`src/rtl/riscv_pkg.sv`:
```
// Shared fetch-side types: FSM state encoding, PC step and the buffered {pc, instr} entry.
package riscv_pkg;

  localparam int unsigned XLEN   = 32;
  localparam int unsigned PC_INC = 4;

  typedef enum logic [1:0] {
    FETCH = 2'd0,
    WAIT  = 2'd1,
    DRAIN = 2'd2
  } fetch_state_t;

  typedef struct packed {
    logic [XLEN-1:0] pc;
    logic [XLEN-1:0] instr;
  } fetch_entry_t;

endpackage

```
`src/rtl/fetch_fifo.sv`:
```
// Small synchronous FIFO of fetch entries; flush beats push/pop and the head is a register
// that holds its last value while the FIFO is empty.
module fetch_fifo
  import riscv_pkg::*;
#(
  parameter int unsigned DEPTH = 2
) (
  input  logic                           clk,
  input  logic                           rst,
  input  logic                           push_i,
  input  fetch_entry_t                   push_data_i,
  input  logic                           pop_i,
  input  logic                           flush_i,
  output logic [$clog2(DEPTH+1)-1:0]     count_o,
  output fetch_entry_t                   head_o
);

  localparam int unsigned PTR_W = $clog2(DEPTH);
  localparam int unsigned CNT_W = $clog2(DEPTH + 1);

  fetch_entry_t     mem_q [DEPTH];
  fetch_entry_t     head_q;
  logic [PTR_W-1:0] rd_ptr_q, wr_ptr_q, rd_next;
  logic [CNT_W-1:0] count_q;
  logic             push_ok, pop_ok;

  always_comb begin
    push_ok = push_i && !flush_i;
    pop_ok  = pop_i && !flush_i && (count_q != '0);
    rd_next = rd_ptr_q + PTR_W'(1);
  end

  // Storage array needs no reset: only slots below count are ever read.
  always_ff @(posedge clk) begin
    if (push_ok) mem_q[wr_ptr_q] <= push_data_i;
  end

  always_ff @(posedge clk or posedge rst) begin
    if (rst) begin
      rd_ptr_q <= '0;
      wr_ptr_q <= '0;
      count_q  <= '0;
      head_q   <= '0;
    end else if (flush_i) begin
      rd_ptr_q <= '0;
      wr_ptr_q <= '0;
      count_q  <= '0;
    end else begin
      if (push_ok) wr_ptr_q <= wr_ptr_q + PTR_W'(1);
      if (pop_ok)  rd_ptr_q <= rd_next;
      case ({push_ok, pop_ok})
        2'b10:   count_q <= count_q + CNT_W'(1);
        2'b01:   count_q <= count_q - CNT_W'(1);
        default: count_q <= count_q;
      endcase
      // Head follows the entry that will be at rd_ptr after this edge.
      if (push_ok && ((count_q == '0) || (pop_ok && (count_q == CNT_W'(1)))))
        head_q <= push_data_i;
      else if (pop_ok && (count_q > CNT_W'(1)))
        head_q <= mem_q[rd_next];
    end
  end

  assign count_o = count_q;
  assign head_o  = head_q;

endmodule

```
`src/rtl/fetch_unit.sv`:
```
// Instruction-fetch front end: owns the fetch PC, keeps one imem request outstanding,
// buffers responses for decode and flushes everything on a redirect.
module fetch_unit
  import riscv_pkg::*;
#(
  parameter int unsigned     WIDTH      = XLEN,
  parameter int unsigned     FIFO_DEPTH = 2,
  parameter logic [WIDTH-1:0] RESET_PC  = '0
) (
  input  logic             clk,
  input  logic             rst,
  output logic             imem_req_valid,
  input  logic             imem_req_ready,
  output logic [WIDTH-1:0] imem_req_addr,
  input  logic             imem_rsp_valid,
  input  logic [WIDTH-1:0] imem_rsp_data,
  input  logic             redirect_valid,
  input  logic [WIDTH-1:0] redirect_pc,
  output logic             instr_valid,
  input  logic             instr_ready,
  output logic [WIDTH-1:0] instr,
  output logic [WIDTH-1:0] instr_pc
);

  localparam int unsigned CNT_W = $clog2(FIFO_DEPTH + 1);

  fetch_state_t     state_q, state_d;
  logic [WIDTH-1:0] fetch_pc_q, fetch_pc_d;
  logic [WIDTH-1:0] req_pc_q, req_pc_d;
  logic [CNT_W-1:0] count;
  fetch_entry_t     head, push_entry;
  logic             req_fire, push, pop;

  always_comb begin
    imem_req_valid = !rst && (state_q == FETCH) && !redirect_valid
                     && (count < CNT_W'(FIFO_DEPTH));
    req_fire       = imem_req_valid && imem_req_ready;
    instr_valid    = (count != '0) && !redirect_valid;
    pop            = instr_valid && instr_ready;
    push           = (state_q == WAIT) && imem_rsp_valid && !redirect_valid;
    push_entry     = '{pc: XLEN'(req_pc_q), instr: XLEN'(imem_rsp_data)};
  end

  // Next-state: redirect overrides the PC in every state; WAIT without a response drains.
  always_comb begin
    state_d    = state_q;
    fetch_pc_d = fetch_pc_q;
    req_pc_d   = req_pc_q;
    case (state_q)
      FETCH: begin
        if (req_fire) begin
          state_d    = WAIT;
          req_pc_d   = fetch_pc_q;
          fetch_pc_d = fetch_pc_q + WIDTH'(PC_INC);
        end
      end
      WAIT: begin
        if (imem_rsp_valid)      state_d = FETCH;
        else if (redirect_valid) state_d = DRAIN;
      end
      DRAIN: begin
        if (imem_rsp_valid) state_d = FETCH;
      end
      default: state_d = FETCH;
    endcase
    if (redirect_valid) fetch_pc_d = redirect_pc & ~WIDTH'(3);
  end

  always_ff @(posedge clk or posedge rst) begin
    if (rst) begin
      state_q    <= FETCH;
      fetch_pc_q <= RESET_PC & ~WIDTH'(3);
      req_pc_q   <= '0;
    end else begin
      state_q    <= state_d;
      fetch_pc_q <= fetch_pc_d;
      req_pc_q   <= req_pc_d;
    end
  end

  fetch_fifo #(.DEPTH(FIFO_DEPTH)) u_fifo (
    .clk         (clk),
    .rst         (rst),
    .push_i      (push),
    .push_data_i (push_entry),
    .pop_i       (pop),
    .flush_i     (redirect_valid),
    .count_o     (count),
    .head_o      (head)
  );

  assign imem_req_addr = fetch_pc_q;
  assign instr         = WIDTH'(head.instr);
  assign instr_pc      = WIDTH'(head.pc);

endmodule

```
`config.mk`:
```
export PLATFORM = ihp-sg13g2
export DESIGN_NAME = fetch_unit
export DESIGN_NICKNAME = d
export VERILOG_FILES = /design/src/rtl/riscv_pkg.sv /design/src/rtl/fetch_fifo.sv /design/src/rtl/fetch_unit.sv
export SDC_FILE = /design/constraint.sdc
export NUM_CORES = 1
export LEC_CHECK = 0
export ABC_CLOCK_PERIOD_IN_PS = 5040
export BUFFER_PORTS_ARGS = -buffer_cell sg13g2_buf_2
export CAP_MARGIN = 10
export CORE_MARGIN = 20
export CORE_UTILIZATION = 41
export DETAILED_ROUTE_END_ITERATION = 10
export SLEW_MARGIN = 5
export SYNTH_ARGS = -nofsm -noshare
export SYNTH_HDL_FRONTEND = slang
export SYNTH_SLANG_ARGS = --single-unit
export TNS_END_PERCENT = 10
```
`constraint.sdc`:
```
create_clock -name clk -period 5.04 [get_ports clk]
set_input_delay 0 -clock clk [delete_from_list [all_inputs] [get_ports clk]]
set_output_delay 0 -clock clk [all_outputs]
set_load 0.02 [all_outputs]
```
==> results of run 1 <==
[cell type report]
class                           instances  area [sq um]
Sequential cell                       252         12300
Clock buffer                           41          1660
Inverter                               17          92.5
Multi-Input combinational cell        582          8320
Timing Repair Buffer                  318          3170
Clock inverter                          1          10.9
Tie cell                              128           929
Fill cell                            2679         24400
[where the power goes]
group / internal, uW / total, uW / switching [uW]
clock network: 1050 / 1630 / 574
logic: 267 / 460 / 192
registers: 3140 / 3270 / 136
[worst max-delay path, stage by stage, from the launching register on]
cell and delay (ps):
sg13g2_dfrbpq_1 230, sg13g2_nand2_1 140, sg13g2_nor2_2 130, sg13g2_nor2_1 60, sg13g2_nor3_1 730, sg13g2_buf_1 350
sg13g2_buf_1 270, sg13g2_buf_1 240, sg13g2_mux2_1 200
[per-layer routing]
| metal | GRT usage | part of all wire | wire (um) |
|---|---|---|---|
| Metal3 | 0.123 | 0.48 | 18800 |
| Metal2 | 0.165 | 0.51 | 20200 |
| Metal4 | 0.000773 | 0.0084 | 329 |
| Metal5 | 0 | 0 | 0 |
[worst min path at each step]
stage	endpoint	slack (ps)	depth (start not counted)
3_3_place_gp	state_q[1]$_DFFE_PP0P_	140	2
3_5_place_dp	state_q[1]$_DFFE_PP0P_	140	2
4_1_cts	imem_req_addr[31]$_DFFE_PP0P_	10	4
2_1_floorplan	state_q[1]$_DFFE_PP0P_	50	1
5_1_grt	imem_req_addr[31]$_DFFE_PP0P_	30	4
6_report	imem_req_addr[31]$_DFFE_PP0P_	40	4
[through the flow]
step                setup WS (ps)  hold WS (ps)  area (sq um)  cells  power [uW]
global route                 2280          34.5         26500   1339        5530
floorplan                    2150          52.7         22400   1053        3570
CTS                          2460          13.1         26500   1339        5390
detailed placement           2480           138         23800   1234        3730
finish                       2580          36.4         26500   1339        5360
global placement             2520           142         23800   1234        3710
[state kept, by name (all words and copies together), names as in the netlist]
signal,flops
u_fifo.mem_q,124
u_fifo.count_o,2
req_pc_q,30
state_q,2
u_fifo.wr_ptr_q,1
imem_req_addr,30
u_fifo.rd_ptr_q,1
u_fifo.head_o,62
[timing repair]
| item | 4_1_cts | 5_1_grt |
|---|---|---|
| endpoints found under the hold margin | 126 | 0 |
| hold buffers | 63 | 0 |
| setup buffers | 0 | 0 |
[cell families (layout without fill, tap and decap cells)]
| kind of cell | count (synthesis) | count (layout) | share of synthesized area |
|---|---|---|---|
| and+or+nand+nor | 179 | 179 | 0.0761 |
| muxes | 325 | 325 | 0.275 |
| buffers and inverters | 91 | 377 | 0.0367 |
| AOI/OAI and AO/OA | 73 | 73 | 0.0332 |
| xor gates and xnor gates | 5 | 5 | 0.00338 |
| other | 2 | 128 | 0.000676 |
| DFF | 252 | 252 | 0.575 |
[placed cells by master, fill, tap and decap left out, types with 4 or more instances in the layout]
master	count
sg13g2_buf_16	32
sg13g2_nand4_1	13
sg13g2_nand3b_1	7
sg13g2_buf_2	161
sg13g2_dlygate4sd3_1	63
sg13g2_buf_1	94
sg13g2_or2_1	5
sg13g2_and2_1	5
sg13g2_dfrbpq_1	252
sg13g2_tiehi	124
sg13g2_o21ai_1	42
sg13g2_nor3_1	12
sg13g2_nand2_1	52
sg13g2_a21o_1	5
sg13g2_nor2_1	20
sg13g2_tielo	4
sg13g2_nand3_1	33
sg13g2_nand2b_1	8
sg13g2_buf_8	9
sg13g2_inv_1	17
sg13g2_nor2b_1	9
sg13g2_a22oi_1	15
sg13g2_mux2_1	325
sg13g2_a21oi_1	10
==> impl_metrics.ini, run 1 <==
[critical_path]
startpoint = state_q[0]$_DFFE_PP0P_
crit_path_category = reg -> reg
path_depth_of_the_worst_reg2reg_path = 8
worst-path-max-fanout = 8
crit-reg2reg-launch = state_q[0]$_DFFE_PP0P_
ff2ff_setup_slack_ps = 2580
critical_path.startpoint_type = register
arrival_ps = 2630
critical_path_required_ps = 5210
timing.rr.end = u_fifo.head_o[60]$_DFFE_PP0P_
endpoint_kind = register
crit_path_capture = u_fifo.head_o[60]$_DFFE_PP0P_

[synthesis]
synthesis.area_per_instance_sq_um = 23.2
yosys_register_bits = 252
synthDominantAreaCellType = sg13g2_dfrbpq_1
synth_seq_area_share = 0.575
mappedNetlistArea_sq_um = 21500
synthTopCellsByCount = 325 x sg13g2_mux2_1, 252 x sg13g2_dfrbpq_1, 52 x sg13g2_nand2_1
netlist-cell-type-count = 32
post_synth_main_area_contributors = sg13g2_dfrbpq_1 58%, sg13g2_mux2_1 27%, sg13g2_o21ai_1 1.8%
synth_flop_cell = sg13g2_dfrbpq_1
syn_inst = 927
synth.most_common_cell = sg13g2_mux2_1
synth.top_cell.area_share = 0.575
yosysWarningCount = 1

[sta]
slew_headroom = 0.625
finalHoldViolCount = 0
final.min_clock_period_ps = 2460
fin_setup_tns_ps = 0
final-max-slew-violation-count = 0
final.setup_skew_ps = 5.63
setup_viol = 0
timing_worst_slew_pin_value_ps = 940
period_share = 0.489
drv_fanout = 0
max_freq_mhz = 406
grt_setup_unrepaired = false

[floorplanning]
tap_cells = 0
start_util = 0.421
placeableCoreArea_sq_um = 51000
die_area_sq_um = 72300
dieWidth_um = 269
dieHeight_um = 269
row_count = 59
io_pins = 168

[outcome]
outcome = completed

[placement]
hpwl_um = 29700
number_of_buffers_added_on_ports = 161
gp_congestion = 0.563

[drt]
detail_route.drc_violations = 0
drt_first_pass_iters = 4
vias_per_cell = 5.75
routed_wl_um = 39300
detail_route.iter0.violations = 292
detailroute.via_count = 7705
number_of_nets_with_antenna_violations_after_detailed_routing = 0
average_detailed_routed_wire_length_per_instance_um = 29.4

[clock_network]
total_clock_sinks = 252
clk_latency_ps = 290
tritoncts = built
cts_buffer_count = 41
root_buffer = sg13g2_buf_8
htreeDepth = 3
postCtsResizedCells = 0
cts_buffer_depth = 3
cts.reportedPaths.clkPinSlew_ps = 30

[power]
power.density_nw_per_um2 = 202
static_leakage_uw = 1.72
power.ir.vdd_worst_mv = 1.97

[cells_and_area]
nNetsFinal = 1410
flow.area_growth_from_synthesis_pct = 23.6
fraction_of_layout_instances_using_a_drive_strength_above_1 = 0.157
insertedDiodeCount = 0
final_core_utilization = 0.521

[hold_path]
worst_hold_startpoint = redirect_pc[31]
holdCritPathClass = in -> reg

[flow_run]
max_cap_violations = 0

[global_routing]
grt_start_max_net_pins = 9
vias_in_the_first_global_route = 8637
first_pass_grt_wire_length_um = 60800
groute.usage.overall = 0.0712
initial_antenna_violation_count = 0
gr-total-overflow = 0
(Power assumes the default switching activity.)
==> inputs of run 2 (changes only) <==
--- a/config.mk
+++ b/config.mk
@@ -5,7 +5,8 @@
 export SDC_FILE = /design/constraint.sdc
 export NUM_CORES = 1
 export LEC_CHECK = 0
-export ABC_CLOCK_PERIOD_IN_PS = 5040
+export ABC_AREA = 1
+export ABC_CLOCK_PERIOD_IN_PS = 2300
 export BUFFER_PORTS_ARGS = -buffer_cell sg13g2_buf_2
 export CAP_MARGIN = 10
 export CORE_MARGIN = 20
==> constraint.sdc (replaced) <==
create_clock -name clk -period 2.3 [get_ports clk]
set_input_delay 0 -clock clk [delete_from_list [all_inputs] [get_ports clk]]
set_output_delay 0 -clock clk [all_outputs]
set_load 0.02 [all_outputs]
==> run 2 against run 1 <==
Compared with the run above: final area up 0.17%; maximum frequency up 10%; synthesized cell count up 32%; die area down 2.2%; sequential power up 150%; critical path type unchanged; largest cell class unchanged.
==> impl_metrics.ini, run 2 <==
[global_routing]
initial_antenna_violation_count = 0
gr-total-overflow = 0
first_pass_grt_wire_length_um = 61700
vias_in_the_first_global_route = 9629
grt_start_max_net_pins = 9
groute.usage.overall = 0.0731

[sta]
period_share = 0.970
grt_setup_unrepaired = true
setup_viol = 0
slew_headroom = 0.804
layout_setup_ws_ps = 68.2
final-max-slew-violation-count = 0
final.setup_skew_ps = 7.21
fin_setup_tns_ps = 0
drv_fanout = 0
final.min_clock_period_ps = 2230
finalHoldViolCount = 0
timing_worst_slew_pin_value_ps = 491
max_freq_mhz = 448

[power]
power.density_nw_per_um2 = 539
power.share.sequential = 0.567
power.ir.vdd_worst_mv = 26.9
p_int_uw = 11200
switching_share = 0.217
p_sw_uw = 3100
pwr-share-clk = 0.249
static_leakage_uw = 1.66
combinationalPowerShare = 0.184

[drt]
vias_per_cell = 5.40
detail_route.iter0.violations = 318
detail_route.drc_violations = 0
drt_first_pass_iters = 4
number_of_nets_with_antenna_violations_after_detailed_routing = 0
average_detailed_routed_wire_length_per_instance_um = 23.1
detailroute.via_count = 9102
routed_wl_um = 39000

[critical_path]
critPathTopFamily = simple AND/OR/NAND/NOR gates
crit_path_cell_trace = nand2_2, nor3_2, nand4_1, nor3_2, nand4_1, nor3_2, nand4_1, nor3_2, nand4_1, nor3_2, nand4_1, buf_2, xnor2_1, o21ai_1
endpoint_kind = register
worst-path-max-fanout = 5
standard_cell_with_the_maximum_stage_delay_on_the_critical_path = sg13g2_dfrbpq_2
arrival_ps = 2390
critical_path_required_ps = 2460
path_buf_inv = 1
crit_path_category = reg -> reg
critPathMaxStageDelay_ps = 210
critical_path.startpoint_type = register

[synthesis]
syn_inst = 1223
synthesis.area_per_instance_sq_um = 17.1
yosys_register_bits = 252
netlist-cell-type-count = 27
synth.top_cell.area_share = 0.590
synth_seq_area_share = 0.590
post_synth_main_area_contributors = sg13g2_dfrbpq_1 59%, sg13g2_o21ai_1 10%, sg13g2_nand2_1 6.2%
synth.most_common_cell = sg13g2_dfrbpq_1
yosysWarningCount = 1
synth_flop_cell = sg13g2_dfrbpq_1
mappedNetlistArea_sq_um = 20900
synthDominantAreaCellType = sg13g2_dfrbpq_1
synthTopCellsByCount = 252 x sg13g2_dfrbpq_1, 233 x sg13g2_o21ai_1, 180 x sg13g2_nand2_1

[placement]
dp.cells = 1567
gp_congestion = 0.547
dp_slack_ps = -11.2
area_after_dpl_sq_um = 23700
hpwl_um = 29600
number_of_buffers_added_on_ports = 161

[floorplanning]
row_count = 59
tap_cells = 0
start_util = 0.416
placeableCoreArea_sq_um = 50300
die_area_sq_um = 70700
dieHeight_um = 266
io_pins = 168
dieWidth_um = 266

[cells_and_area]
most-common-layout-cells = 249 x sg13g2_dfrbpq_1, 233 x sg13g2_o21ai_1, 180 x sg13g2_nand2_1, 168 x sg13g2_buf_2, 147 x sg13g2_buf_1
design_area_sq_um = 26600
fillerInstances = 2766
largest_register = u_fifo.mem_q
final_core_utilization = 0.528
flow.area_growth_from_synthesis_pct = 27.0
flip_flop_count_of_the_largest_register_all_copies_and_words_added = 124
fraction_of_layout_instances_using_a_drive_strength_above_1 = 0.135
final_common_cell = sg13g2_dfrbpq_1
insertedDiodeCount = 0
final-seq-area_sq_um = 12400
fin_cells = 1687
multi_input_area_sq_um = 7370
nNetsFinal = 1758

[clock_network]
htreeDepth = 3
cts.reportedPaths.clkPinSlew_ps = 30
clk_latency_ps = 290
total_clock_sinks = 252
tritoncts = built
root_buffer = sg13g2_buf_8
cts_buffer_count = 41
cts_buffer_depth = 3

[flow_run]
max_cap_violations = 0

[outcome]
outcome = completed

[hold_path]
holdCritPathClass = in -> reg
-- run 2: cell types whose count changed after synthesis, moves of 9 or more --
cell | previous run | this run
sg13g2_a21oi_1 | 10 | 82
sg13g2_a22oi_1 | 15 | 26
sg13g2_buf_1 | 31 | 85
sg13g2_buf_2 | 35 | 0
sg13g2_inv_1 | 17 | 93
sg13g2_mux2_1 | 325 | 62
sg13g2_nand2_1 | 52 | 180
sg13g2_nand2b_1 | 8 | 67
sg13g2_nand3_1 | 33 | 17
sg13g2_nor2_1 | 20 | 89
sg13g2_nor2b_1 | 9 | 0
sg13g2_nor3_1 | 12 | 1
sg13g2_o21ai_1 | 42 | 233
-- run 2: cell type report --
class,count,share of cell area
clock inverters,1,0.000410
flip-flops and latches,252,0.465
repair buffers,383,0.140
tie cells,128,0.0350
clock buffers,41,0.0626
inverters,96,0.0199
multi-input cells,786,0.277
-- run 2: power by group through the flow --
| stage | sequential, uW | combinational, uW | clock, uW |
|---|---|---|---|
| 4_1_cts | 8140 | 2660 | 3630 |
| 3_3_place_gp | 8160 | 2540 | 0 |
| 5_1_grt | 8240 | 2940 | 3790 |
| 3_5_place_dp | 8180 | 2570 | 0 |
| 2_1_floorplan | 8270 | 1550 | 0 |
| 6_report | 8120 | 2630 | 3570 |
-- run 2: worst paths after layout --
path / end / cells past startpoint / from / slack [ps]
setup / recovery: imem_req_addr[30]$_DFFE_PP0P_ / 14 / imem_req_addr[2]$_DFFE_PP0P_ / 70
max in group asynchronous: u_fifo.head_o[3]$_DFFE_PP0P_ / 6 / rst / 1170
hold reg to reg: u_fifo.mem_q[0][20]$_DFFE_PP_ / 2 / u_fifo.mem_q[0][20]$_DFFE_PP_ / 280
setup reg to reg: imem_req_addr[30]$_DFFE_PP0P_ / 14 / imem_req_addr[2]$_DFFE_PP0P_ / 70
min in group asynchronous: imem_req_addr[2]$_DFFE_PP0P_ / 3 / rst / 370
hold / removal: imem_req_addr[2]$_DFFE_PP0P_ / 3 / redirect_valid / 20
-- run 2: metrics by stage --
step / hold WS [ps] / power (uW)
floorplan: 68.1 / 9820
global placement: 203 / 10700
detailed placement: 197 / 10700
CTS: 0.954 / 14400
global route: 20.6 / 15000
finish: 16.5 / 14300
-- run 2: worst register-to-register path, stage by stage, from the launching register on --
cell	delay [ps]
sg13g2_dfrbpq_2	210
sg13g2_nand2_2	80
sg13g2_nor3_2	90
sg13g2_nand4_1	170
sg13g2_nor3_2	140
sg13g2_nand4_1	190
sg13g2_nor3_2	160
sg13g2_nand4_1	190
sg13g2_nor3_2	140
sg13g2_nand4_1	170
sg13g2_nor3_2	150
sg13g2_nand4_1	110
sg13g2_buf_2	120
sg13g2_xnor2_1	100
sg13g2_o21ai_1	90
-- run 2: what timing repair did --
action                     CTS  global route
setup endpoints to repair    2             6
pin swaps                    1             8
setup buffers                1            11
resized for setup            0             3
cloned                       0             0
hold buffers                66             0
hold endpoints to repair   130             0
-- run 2: metal layers --
layer | routed length (um) | GRT usage | up-vias
Metal1 | - | - | 5047
Metal4 | 200 | 0 | 2
Metal5 | 101 | 0 | -
Metal2 | 20800 | 0.173 | 4011
Metal3 | 17900 | 0.124 | 42
-- run 2: kinds of logic (layout without fill, tap and decap cells) --
family          after synthesis  count (layout)  synth area share
other cells                   2             128          0.000694
xor+xnor                     11              11           0.00763
simple gates                371             371             0.140
buf+inv                     183             521            0.0566
flops                       252             252             0.590
compound gates              342             342             0.151
mux                          62              62            0.0538
